$ cat config.mk
export PLATFORM = asap7
export DESIGN_NAME = cpu_pc_fetch
export DESIGN_NICKNAME = d
export VERILOG_FILES = /design/src/rtl/cpu_pkg.sv /design/src/rtl/cpu_next_pc.sv /design/src/rtl/cpu_pc_fetch.sv
export SDC_FILE = /design/constraint.sdc
export NUM_CORES = 1
export LEC_CHECK = 0
export BUFFER_PORTS_ARGS = -buffer_cell BUFx2_ASAP7_75t_R
export CAP_MARGIN = 20
export CORE_MARGIN = 1.2
export CORE_UTILIZATION = 59
export CORNER = BC
export CTS_CLUSTER_SIZE = 8
export DETAILED_ROUTE_END_ITERATION = 12
export PLACE_DENSITY_LB_ADDON = 0.15
export REMOVE_ABC_BUFFERS = 1
export SYNTH_ARGS = -nofsm -noshare
export SYNTH_HDL_FRONTEND = slang
export SYNTH_SLANG_ARGS = --single-unit
$ cat constraint.sdc
# times in ps, capacitances in fF
create_clock -name clk -period 710 [get_ports clk]
set_clock_uncertainty 20 [all_clocks]
set_input_delay 106.5 -clock clk [delete_from_list [all_inputs] [get_ports clk]]
set_output_delay 106.5 -clock clk [all_outputs]
set_load 10 [all_outputs]
$ cat src/rtl/cpu_pkg.sv
// Shared definitions for the MIPS core: one-hot instruction bit indices,
// the fetch-stage state encoding and the default reset PC.
package cpu_pkg;

  localparam logic [31:0] RESET_PC_DEFAULT = 32'h0040_0000;

  // Bit positions in the one-hot decoded instruction vector.
  localparam int INS_ADDU  = 0;
  localparam int INS_SUBU  = 1;
  localparam int INS_ADD   = 2;
  localparam int INS_SUB   = 3;
  localparam int INS_AND   = 4;
  localparam int INS_OR    = 5;
  localparam int INS_XOR   = 6;
  localparam int INS_NOR   = 7;
  localparam int INS_SLT   = 8;
  localparam int INS_SLTU  = 9;
  localparam int INS_SLL   = 10;
  localparam int INS_SRL   = 11;
  localparam int INS_SRA   = 12;
  localparam int INS_SLLV  = 13;
  localparam int INS_SRLV  = 14;
  localparam int INS_SRAV  = 15;
  localparam int INS_JR    = 16;
  localparam int INS_ADDI  = 17;
  localparam int INS_ADDIU = 18;
  localparam int INS_ANDI  = 19;
  localparam int INS_ORI   = 20;
  localparam int INS_XORI  = 21;
  localparam int INS_LW    = 22;
  localparam int INS_SW    = 23;
  localparam int INS_BEQ   = 24;
  localparam int INS_BNE   = 25;
  localparam int INS_SLTI  = 26;
  localparam int INS_SLTIU = 27;
  localparam int INS_LUI   = 28;
  localparam int INS_J     = 29;
  localparam int INS_JAL   = 30;

  typedef enum logic [1:0] {
    ST_IDLE,
    ST_FETCH,
    ST_HOLD,
    ST_RESOLVE
  } fetch_state_e;

  // Sign-extended, word-scaled branch displacement.
  function automatic logic [31:0] branch_offset(input logic [15:0] imm);
    return {{14{imm[15]}}, imm, 2'b00};
  endfunction

endpackage

$ cat src/rtl/cpu_next_pc.sv
// Next-PC resolution for the fetch stage: picks the jump, branch, register
// or sequential target from the one-hot decoded instruction vector.
module cpu_next_pc (
  input  logic [31:0] br_ins,
  input  logic [31:0] br_rs,
  input  logic [31:0] br_rt,
  input  logic [31:0] if_instr,
  input  logic [31:0] if_pc4,
  output logic [31:0] next_pc,
  output logic        illegal
);
  import cpu_pkg::*;

  logic [31:0] jump_target;
  logic [31:0] branch_target;
  logic        ops_equal;
  logic        unused_opcode;

  // The opcode field is already captured by the decoded vector.
  assign unused_opcode = ^if_instr[31:26];

  assign jump_target   = {if_pc4[31:28], if_instr[25:0], 2'b00};
  assign branch_target = if_pc4 + branch_offset(if_instr[15:0]);
  assign ops_equal     = (br_rs == br_rt);

  always_comb begin
    // NOTE: every output gets a default first so no path leaves it unassigned (no latch).
    next_pc = if_pc4;
    illegal = (br_ins == 32'd0);
    // A multi-hot vector is a decoder defect; the if-chain fixes the priority.
    if (br_ins[INS_JAL] || br_ins[INS_J]) begin
      next_pc = jump_target;
    end else if (br_ins[INS_BNE]) begin
      if (!ops_equal) next_pc = branch_target;
    end else if (br_ins[INS_BEQ]) begin
      if (ops_equal) next_pc = branch_target;
    end else if (br_ins[INS_JR]) begin
      next_pc = br_rs;
    end
  end

endmodule

$ cat src/rtl/cpu_pc_fetch.sv
// Instruction-fetch stage: owns the PC, fetches one word at a time over a
// req/rvalid handshake, hands it to decode and waits for its resolution.
module cpu_pc_fetch #(
  parameter logic [31:0] RESET_PC = cpu_pkg::RESET_PC_DEFAULT
) (
  input  logic        clk,
  input  logic        rst,
  output logic        imem_req,
  output logic [31:0] imem_addr,
  input  logic        imem_rvalid,
  input  logic [31:0] imem_rdata,
  output logic        if_valid,
  output logic [31:0] if_instr,
  output logic [31:0] if_pc,
  output logic [31:0] if_pc4,
  input  logic        id_ready,
  input  logic        br_valid,
  input  logic [31:0] br_ins,
  input  logic [31:0] br_rs,
  input  logic [31:0] br_rt,
  output logic        illegal
);
  import cpu_pkg::*;

  fetch_state_e state_q, state_d;
  logic [31:0]  pc_q, pc_d;
  logic [31:0]  if_instr_q, if_instr_d;
  logic [31:0]  if_pc_q, if_pc_d;
  logic [31:0]  next_pc;
  logic         ins_illegal;
  logic         resolve_fire;

  cpu_next_pc u_next_pc (
    .br_ins   (br_ins),
    .br_rs    (br_rs),
    .br_rt    (br_rt),
    .if_instr (if_instr_q),
    .if_pc4   (if_pc4),
    .next_pc  (next_pc),
    .illegal  (ins_illegal)
  );

  always_comb begin
    state_d      = state_q;
    pc_d         = pc_q;
    if_instr_d   = if_instr_q;
    if_pc_d      = if_pc_q;
    imem_req     = 1'b0;
    if_valid     = 1'b0;
    resolve_fire = 1'b0;
    case (state_q)
      ST_IDLE: state_d = ST_FETCH;
      ST_FETCH: begin
        imem_req = 1'b1;
        if (imem_rvalid) begin
          if_instr_d = imem_rdata;
          if_pc_d    = pc_q;
          state_d    = ST_HOLD;
        end
      end
      ST_HOLD: begin
        if_valid = 1'b1;
        if (id_ready) state_d = ST_RESOLVE;
      end
      ST_RESOLVE: begin
        if (br_valid) begin
          resolve_fire = 1'b1;
          pc_d         = next_pc;
          state_d      = ST_FETCH;
        end
      end
      default: state_d = ST_IDLE;
    endcase
  end

  always_ff @(posedge clk) begin
    // NOTE: state registers use non-blocking assignments so every flop sees pre-edge values.
    if (rst) begin
      state_q    <= ST_IDLE;
      pc_q       <= RESET_PC;
      if_instr_q <= 32'd0;
      if_pc_q    <= RESET_PC;
    end else begin
      state_q    <= state_d;
      pc_q       <= pc_d;
      if_instr_q <= if_instr_d;
      if_pc_q    <= if_pc_d;
    end
  end

  assign imem_addr = pc_q;
  assign if_instr  = if_instr_q;
  assign if_pc     = if_pc_q;
  assign if_pc4    = if_pc_q + 32'd4;
  assign illegal   = resolve_fire & ins_illegal;

endmodule

==> flow_metrics.py, run 1 <==
metrics = {
    "clock_network": {
        "cts_buffer_depth": 2,
        "numCtsBuffers": 9,
        "cts_tree": "built",
        "cts_hold_buf": 0,
        "cts_root_buffer": "BUFx4",
        "htreeDepth": 3,
        "cts_setup_buffers": 0,
        "clock_latency_ps": 54,
        "cts_sinks": 98,
        "clk_pin_slew_ps": 27,
        "post_cts_resized": 0,
    },
    "detailed_routing": {
        "drtIter0Drc": 363,
        "wl_per_cell_microns": 2.69,
        "dr.pass1.iters": 4,
        "dr_total_vias": 11300,
        "viasPerCell": 8.32,
        "wl_m3_microns": 1630,
        "drc_errors": 0,
        "antenna_left": 0,
        "wl_m2_microns": 1220,
        "routed_wl_microns": 3650,
        "wl_m4_microns": 598,
    },
    "critical_path": {
        "end_kind": "output pin",
        "crit_fanout": 19,
        "worstPathRequired_ps": 584,
        "critPathKind": "register to output pin",
        "startpoint_type": "register",
        "arrival_ps": 438,
    },
    "timing": {
        "whs_ps": 21.4,
        "max_slew.worst_pin.slew_ps": 202,
        "max_freq_mhz": 1770,
        "hold_viol": 0,
        "fin_ws_ps": 145,
        "slew_violations": 0,
        "fin_tns_setup_ps": 0,
        "relSlewSlack_pct": 37.0,
        "rsz0062_at_grt": "no",
        "fin_crit_sh_pct": 79.5,
        "period_needed_ps": 565,
        "setup_violations": 0,
    },
    "floorplanning": {
        "rows": 53,
        "pin_count": 264,
        "dieWidth_microns": 17.0,
        "die_y_microns": 17.0,
        "dieArea_sq_um": 289,
        "initial_core_util_pct": 60.4,
        "core_sq_um": 208,
    },
    "synth": {
        "ys_ff_latch": 98,
        "syn_area_sq_um": 126,
        "ys_types": 46,
        "async_flop_share_pct": 0,
        "yosysSeqAreaShare_pct": 22.8,
        "ys_warn_count": 1,
        "synth_ff_type": "DFFHQNx1",
        "avgSynthCellArea_sq_um": 0.120,
        "synthCells": 1043,
    },
    "run_status": {
        "status": "finished, final reports clean",
    },
    "cells_and_area": {
        "fin_nets": 1383,
        "num_antenna_cells": 0,
        "areaGrowthSynthToFinish_pct": 15.3,
        "fill_cells": 1180,
        "drive_gt1_share_pct": 49.1,
    },
    "pwr": {
        "irDropWorstVdd_mv": 1.94,
        "p_clk_share_pct": 22.8,
        "p_leak_nw": 98.6,
        "seqPwrFrac_pct": 36.5,
        "swShare_pct": 39.5,
        "p_per_area_nw_per_um2": 4530,
        "power.switching_mw": 0.259,
        "combPwrFrac_pct": 40.7,
        "p_int_mw": 0.397,
    },
    "placed_design": {
        "gp_congestion": 0.615,
        "place_hpwl_microns": 2790,
        "port_buffers": 263,
        "dpl_worst_slack_ps": 214,
    },
    "global_routing": {
        "grt_pass1_vias": 9988,
        "grt_max_degree": 69,
        "grt_overflow_total": 0,
        "gr-usage-all-layers_pct": 14.9,
        "grt_pass1_wl_microns": 5380,
    },
    "min_path": {
        "min_path_type": "register to register",
    },
    "job": {
        "max_cap_viol_count": 0,
    },
}
==> layer usage <==
metal / global-route usage [%] / part of all wire, % / vias to the layer above
M1: - / - / 4115
M2: 33.7 / 33 / 5970
M3: 27.6 / 45 / 1017
M4: 6.69 / 16 / 201
M5: 4.84 / 5.5 / 0
M6: 0 / 0 / 0
M7: 0 / 0 / -
==> final timing paths <==
kind | startpoint | to | slack, ps | depth (start not counted)
setup reg to reg | if_pc[2] | imem_addr[25] | 221 | 11
hold / removal | imem_addr[0] | imem_addr[0] | 21 | 1
hold reg to reg | imem_addr[0] | imem_addr[0] | 21 | 1
setup / recovery | if_pc[2] | if_pc4[31] | 145 | 8
==> metrics by stage <==
stage	utilization (%)	power (mW)	instances	area, sq um
finish	69.7	0.656	1359	145
global route	69.7	0.670	1359	145
CTS	69.7	0.654	1359	145
detailed placement	68.5	0.512	1343	142
global placement	68.5	0.511	1343	142
floorplan	-	0.458	971	120
==> layout make-up <==
type | instances | area [sq um] | area share, %
Multi-Input combinational cell | 738 | 85.3 | 58.9
Sequential cell | 98 | 28.6 | 19.7
Timing Repair Buffer | 266 | 19.4 | 13.4
Inverter | 135 | 6.07 | 4.19
Tap cell | 106 | 3.09 | 2.13
Clock buffer | 10 | 1.36 | 0.937
Clock inverter | 6 | 0.977 | 0.675
==> power by group through the flow <==
| stage | logic (mW) | registers [mW] | clock network (mW) |
|---|---|---|---|
| after floorplan | 0.211 | 0.247 | 0 |
| after global placement | 0.264 | 0.247 | 0 |
| after detailed placement | 0.265 | 0.247 | 0 |
| after CTS | 0.266 | 0.239 | 0.149 |
| after global routing | 0.275 | 0.240 | 0.155 |
| final | 0.267 | 0.239 | 0.149 |
==> flip-flops by register name, summed over array words and instances, names as in the netlist <==
register   flops
state_q        2
imem_addr     32
if_instr      32
if_pc         32
==> critical path: stages, from the launching register on <==
cell      delay [ps]
DFFHQNx1          72
OR4x1             82
OR2x2             43
OR3x1             33
OR4x1             36
OR3x1             30
NOR2x1            14
XNOR2x2           32
BUFx2             28
==> layout by cell type (no fill, tap or decap), drive strengths merged, types with 7 or more instances in the layout <==
cell / n
OR2: 56
XOR2: 33
NOR2: 27
AND4: 10
NOR3: 9
OA31: 10
AO21: 60
OR3: 43
OR4: 33
AO32: 25
AND3: 17
NAND2: 78
OA21: 40
XNOR2: 63
INV: 140
OAI22: 7
BUF: 276
DFFHQN: 98
OA211: 80
OAI21: 11
AO221: 40
AND2: 30
OR5: 16
==> kinds of logic after synthesis <==
family                     synth area share, %
xor gates and xnor gates                  12.3
DFF                                       22.8
buffers and inverters                     9.36
AOI/OAI and AO/OA                         30.0
and+or+nand+nor                           24.8
adders and majority gates                0.743
==> cells in the mapped netlist (2+ instances only) <==
cell        n  share of area [%]
OR5x1      16                1.5
BUFx6f      6               0.70
OAI22x1     7               0.81
MAJx2       4               0.42
AND4x1     10               0.81
AO31x2      4               0.74
AO21x1     60                4.2
AO211x2     4               0.74
INVx1     129                4.5
FAx1        2               0.33
OR2x2      55                3.8
AO22x1      6               0.63
AO221x1    39                4.5
AOI221x1    3               0.49
OA21x2     40                3.3
OA211x2    80                7.4
AOI21x1     6               0.56
AND3x1     17                1.2
AOI211x1    2               0.28
AO32x1     25                2.3
AOI22x1     6               0.70
INVx2       3               0.14
OR3x1      43                3.0
OAI21x1    11                1.0
XNOR2x2    57                7.3
NOR3x1      8                1.0
OR4x1      32                2.6
NOR2x1     27                1.9
DFFHQNx1   98                 23
OA31x2     10                1.7
OA22x2      3               0.35
AND5x1      6               0.56
NAND3x1     3               0.38
XNOR2x1     6               0.84
AND2x2     30                2.1
XOR2x2     33                4.2
INVx3       2               0.12
BUFx2      66                3.8
NAND2x1    77                5.4
Note: power is estimated with default switching activity, not from simulation.
==> run 2, diff against run 1 <==
--- a/config.mk
+++ b/config.mk
@@ -8,7 +8,7 @@
 export BUFFER_PORTS_ARGS = -buffer_cell BUFx2_ASAP7_75t_R
 export CAP_MARGIN = 20
 export CORE_MARGIN = 1.2
-export CORE_UTILIZATION = 59
+export CORE_UTILIZATION = 50
 export CORNER = BC
 export CTS_CLUSTER_SIZE = 8
 export DETAILED_ROUTE_END_ITERATION = 12
==> constraint.sdc (replaced) <==
# times in ps, capacitances in fF
create_clock -name clk -period 475 [get_ports clk]
set_clock_uncertainty 20 [all_clocks]
set_input_delay 71.25 -clock clk [delete_from_list [all_inputs] [get_ports clk]]
set_output_delay 71.25 -clock clk [all_outputs]
set_load 10 [all_outputs]
==> flow_metrics.py, run 2 (same netlist as run 1, synthesis figures left out) <==
metrics = {
    "critical_path": {
        "arrival_ps": 369,
        "crit_top_cell": "OR3x1",
        "crit_buf_inv": 1,
        "critPathKind": "register to output pin",
        "end_kind": "output pin",
        "startpoint_type": "register",
        "setup.worst_path.start": "if_pc[9]",
        "crit_chain": "OR4x2 -> OR2x6 -> OR3x1 -> OR4x1 -> OR3x1 -> NOR2x1 -> XNOR2x2 -> BUFx2",
        "cp_slowest_stage_delay_ps": 58,
        "critPathTopFamily": "simple AND/OR/NAND/NOR gates",
        "r2r-start": "if_pc[2]",
        "worstPathRequired_ps": 384,
        "slowest_stage": "DFFHQNx1",
        "crit_fanout": 10,
    },
    "floorplanning": {
        "core_sq_um": 247,
        "rows": 58,
        "pin_count": 264,
        "initial_core_util_pct": 50.9,
        "die_y_microns": 18.2,
        "dieWidth_microns": 18.2,
        "dieArea_sq_um": 333,
    },
    "cells_and_area": {
        "fin_nets": 1397,
        "final_cell_mix": "BUFx2 (263), INVx1 (129), DFFHQNx1 (98)",
        "fin_cells": 1383,
        "drive_gt1_share_pct": 49.8,
        "final_common_cell": "BUFx2",
        "num_antenna_cells": 0,
        "areaGrowthSynthToFinish_pct": 16.4,
    },
    "pwr": {
        "p_leak_nw": 100,
        "seqPwrFrac_pct": 37.0,
        "combPwrFrac_pct": 42.0,
        "power.switching_mw": 0.383,
        "p_int_mw": 0.579,
        "power_mw": 0.962,
        "swShare_pct": 39.8,
        "p_per_area_nw_per_um2": 6580,
        "p_clk_share_pct": 21.1,
        "irDropWorstVdd_mv": 2.54,
    },
    "timing": {
        "max_freq_mhz": 2170,
        "setup_violations": 0,
        "rsz0062_at_grt": "no",
        "fin_crit_sh_pct": 97.0,
        "whs_ps": 8.78,
        "fin_ws_ps": 14.5,
        "hold_viol": 0,
        "slew_violations": 0,
        "max_slew.worst_pin.slew_ps": 209,
        "period_needed_ps": 461,
        "relSlewSlack_pct": 34.8,
    },
    "clock_network": {
        "cts_hold_buf": 0,
        "clock_latency_ps": 54,
        "cts_tree": "built",
        "htreeDepth": 3,
        "cts_root_buffer": "BUFx4",
        "clk_pin_slew_ps": 24,
        "cts_sinks": 98,
        "numCtsBuffers": 9,
        "cts_buffer_depth": 2,
    },
    "detailed_routing": {
        "wl_per_cell_microns": 2.76,
        "routed_wl_microns": 3820,
        "drtIter0Drc": 365,
        "antenna_left": 0,
        "dr_total_vias": 11300,
        "viasPerCell": 8.18,
        "drc_errors": 0,
        "dr.pass1.iters": 4,
    },
    "global_routing": {
        "grt_overflow_total": 0,
        "gr-usage-all-layers_pct": 13.2,
        "grt_max_degree": 48,
        "grt_pass1_wl_microns": 5670,
        "grt_pass1_vias": 10100,
    },
    "run_status": {
        "status": "finished, final reports clean",
    },
    "min_path": {
        "worstHoldStart": "rst",
        "min_path_type": "input pin to register",
    },
    "placed_design": {
        "place_hpwl_microns": 2950,
        "dpl_worst_slack_ps": 42.5,
        "gp_congestion": 0.575,
        "placedCellCount": 1364,
        "port_buffers": 263,
    },
    "job": {
        "max_cap_viol_count": 0,
    },
}
## run 2: timing repair
action	CTS	global route
gates resized for setup	2	1
endpoints found under the setup margin	1	1
pin swaps	0	1
setup buffers	0	3
## run 2: final timing paths
kind	endpoint	slack [ps]	cells past startpoint
max	if_pc4[31]	14	8
min	imem_addr[2]	9	2
max reg2reg	imem_addr[23]	46	14
min reg2reg	imem_addr[1]	20	1
## run 2: per-stage QoR
step / utilization, % / area, sq um / setup TNS [ps]
2_1_floorplan: - / 120 / -127
3_3_place_gp: 58.2 / 144 / 0
3_5_place_dp: 58.2 / 144 / 0
4_1_cts: 59.1 / 146 / 0
5_1_grt: 59.2 / 146 / 0
6_report: 59.2 / 146 / 0
## run 2: metal layers
metal,up-vias,global-route usage [%],routed length (microns)
M1,4148,-,-
M4,186,4.93,537
M3,945,25.1,1740
M7,-,0,0
M5,0,4.03,176
M2,6033,30.5,1360
M6,0,0,0
## run 2: worst reg2reg max path: stages (launching register included)
cell and delay (ps):
DFFHQNx1 56, XOR2x2 34, INVx1 13, FAx1 39, FAx1 37, AO211x2 25
MAJx2 24, AO221x1 23, AO22x1 22, OR5x1 32, OA211x2 28, OA21x2 24
XNOR2x1 18, AO21x1 14, AO32x1 22
## run 2: final cells by class
cell class	instances	area (sq um)
clock buffers	10	1.15
clock inverters	6	0.889
fillers	1452	101
inverters	135	6.07
multi-input cells	738	85.4
flip-flops and latches	98	28.6
well taps	116	3.38
repair buffers	280	20.7
## run 2: power by group through the flow
stage	Clock, mW	Sequential (mW)	Combinational, mW
6_report	0.203	0.356	0.404
5_1_grt	0.211	0.357	0.416
4_1_cts	0.204	0.355	0.403
3_5_place_dp	0	0.368	0.402
3_3_place_gp	0	0.368	0.401
2_1_floorplan	0	0.369	0.315
==> run 3, diff against run 2 <==
--- a/config.mk
+++ b/config.mk
@@ -13,6 +13,7 @@
 export CTS_CLUSTER_SIZE = 8
 export DETAILED_ROUTE_END_ITERATION = 12
 export PLACE_DENSITY_LB_ADDON = 0.15
+export RECOVER_POWER = 100
 export REMOVE_ABC_BUFFERS = 1
 export SYNTH_ARGS = -nofsm -noshare
 export SYNTH_HDL_FRONTEND = slang
==> flow_metrics.py, run 3 (same netlist as run 1, synthesis figures left out) <==
metrics = {
    "floorplanning": {
        "dieArea_sq_um": 333,
        "initial_core_util_pct": 50.9,
        "dieWidth_microns": 18.2,
        "pin_count": 264,
        "die_y_microns": 18.2,
        "core_sq_um": 247,
        "rows": 58,
    },
    "timing": {
        "fin_crit_sh_pct": 96.6,
        "period_needed_ps": 459,
        "relSlewSlack_pct": 20.9,
        "hold_viol": 0,
        "max_slew.worst_pin.slew_ps": 253,
        "slew_violations": 0,
        "setup_violations": 0,
        "max_freq_mhz": 2180,
        "rsz0062_at_grt": "no",
        "whs_ps": 8.55,
    },
    "global_routing": {
        "grt_max_degree": 48,
        "gr-usage-all-layers_pct": 13.2,
        "grt_pass1_vias": 10100,
        "grt_overflow_total": 0,
        "grt_pass1_wl_microns": 5670,
    },
    "cells_and_area": {
        "final_common_cell": "BUFx2",
        "num_antenna_cells": 0,
        "fill_cells": 1459,
        "final_cell_mix": "BUFx2 (276), INVx1 (133), DFFHQNx1 (98)",
        "areaGrowthSynthToFinish_pct": 16.0,
        "fin_nets": 1397,
        "final_cell_area_sq_um": 146,
        "drive_gt1_share_pct": 49.2,
    },
    "placed_design": {
        "port_buffers": 263,
        "gp_congestion": 0.575,
        "postPlaceCellArea_sq_um": 144,
        "place_hpwl_microns": 2950,
    },
    "min_path": {
        "min_path_type": "input pin to register",
    },
    "clock_network": {
        "clock_latency_ps": 53,
        "htreeDepth": 3,
        "cts_root_buffer": "BUFx4",
        "cts_tree": "built",
        "cts_buffer_depth": 2,
        "clk_pin_slew_ps": 26,
        "numCtsBuffers": 9,
        "cts_sinks": 98,
    },
    "pwr": {
        "irDropWorstVdd_mv": 2.56,
        "power.switching_mw": 0.383,
        "seqPwrFrac_pct": 37.0,
        "combPwrFrac_pct": 42.0,
        "p_int_mw": 0.579,
        "p_per_area_nw_per_um2": 6610,
        "swShare_pct": 39.8,
        "p_clk_share_pct": 21.1,
        "p_leak_nw": 99.5,
    },
    "detailed_routing": {
        "drtIter0Drc": 348,
        "dr_total_vias": 11300,
        "viasPerCell": 8.20,
        "wl_per_cell_microns": 2.77,
        "drc_errors": 0,
        "routed_wl_microns": 3820,
        "dr.pass1.iters": 4,
        "antenna_left": 0,
    },
    "critical_path": {
        "crit_fanout": 12,
        "worstPathRequired_ps": 384,
        "startpoint_type": "register",
        "critPathKind": "register to output pin",
        "end_kind": "output pin",
        "arrival_ps": 368,
    },
    "run_status": {
        "status": "finished, final reports clean",
    },
    "job": {
        "max_cap_viol_count": 0,
    },
}
## run 3: final timing paths
| path | start | end | slack, ps | cells past startpoint |
|---|---|---|---|---|
| min reg2reg | imem_addr[1] | imem_addr[1] | 20 | 1 |
| max reg2reg | if_pc[3] | imem_addr[26] | 39 | 14 |
| max | if_pc[10] | if_pc4[31] | 16 | 7 |
| min | rst | imem_addr[2] | 9 | 2 |
## run 3: per-layer routing
metal / vias up / part of all wire, % / global-route usage [%] / wire length, microns
M3: 962 / 45 / 25.1 / 1740
M1: 4149 / - / - / -
M7: - / 0 / 0 / 0
M5: 0 / 4.6 / 4.03 / 176
M2: 6048 / 36 / 30.5 / 1380
M4: 183 / 14 / 4.93 / 528
M6: 0 / 0 / 0 / 0
## run 3: repair_timing
action | in CTS | in global routing
setup buffers | 0 | 3
hold buffers | 0 | 0
endpoints found under the setup margin | 1 | 1
pin swaps | 0 | 1
resized for setup | 2 | 1
## run 3: stage by stage
stage / util, % / power [mW] / instances / setup TNS [ps] / setup WS [ps]
2_1_floorplan: - / 0.684 / 971 / -127 / -23.9
3_5_place_dp: 58.2 / 0.769 / 1364 / 0 / 42.5
4_1_cts: 59.1 / 0.961 / 1380 / 0 / 3.44
3_3_place_gp: 58.2 / 0.769 / 1364 / 0 / 48.5
5_1_grt: 59.0 / 0.985 / 1383 / 0 / 3.27
6_report: 59.0 / 0.962 / 1383 / 0 / 15.9
## run 3: layout make-up
class | instances | area [sq um] | share of cell area, %
inverter | 135 | 5.99 | 4.11
multi-input combinational | 738 | 85.2 | 58.5
clock inverter | 6 | 0.889 | 0.611
sequential | 98 | 28.6 | 19.6
clock buffer | 10 | 1.15 | 0.791
timing repair buffer | 280 | 20.5 | 14.1
tap | 116 | 3.38 | 2.32
## run 3: critical path, stage by stage (launching register included)
cell and delay [ps]:
DFFHQNx1 70, OR4x1 62, OR3x1 38, OR4x1 36, OR3x1 30, NOR2x1 13, XNOR2x2 32, BUFx2 28
## run 3: power groups by stage
stage | sequential [mW] | combinational, mW | clock [mW]
2_1_floorplan | 0.369 | 0.315 | 0
3_3_place_gp | 0.368 | 0.401 | 0
4_1_cts | 0.355 | 0.403 | 0.204
6_report | 0.356 | 0.404 | 0.203
3_5_place_dp | 0.368 | 0.402 | 0
5_1_grt | 0.357 | 0.416 | 0.211
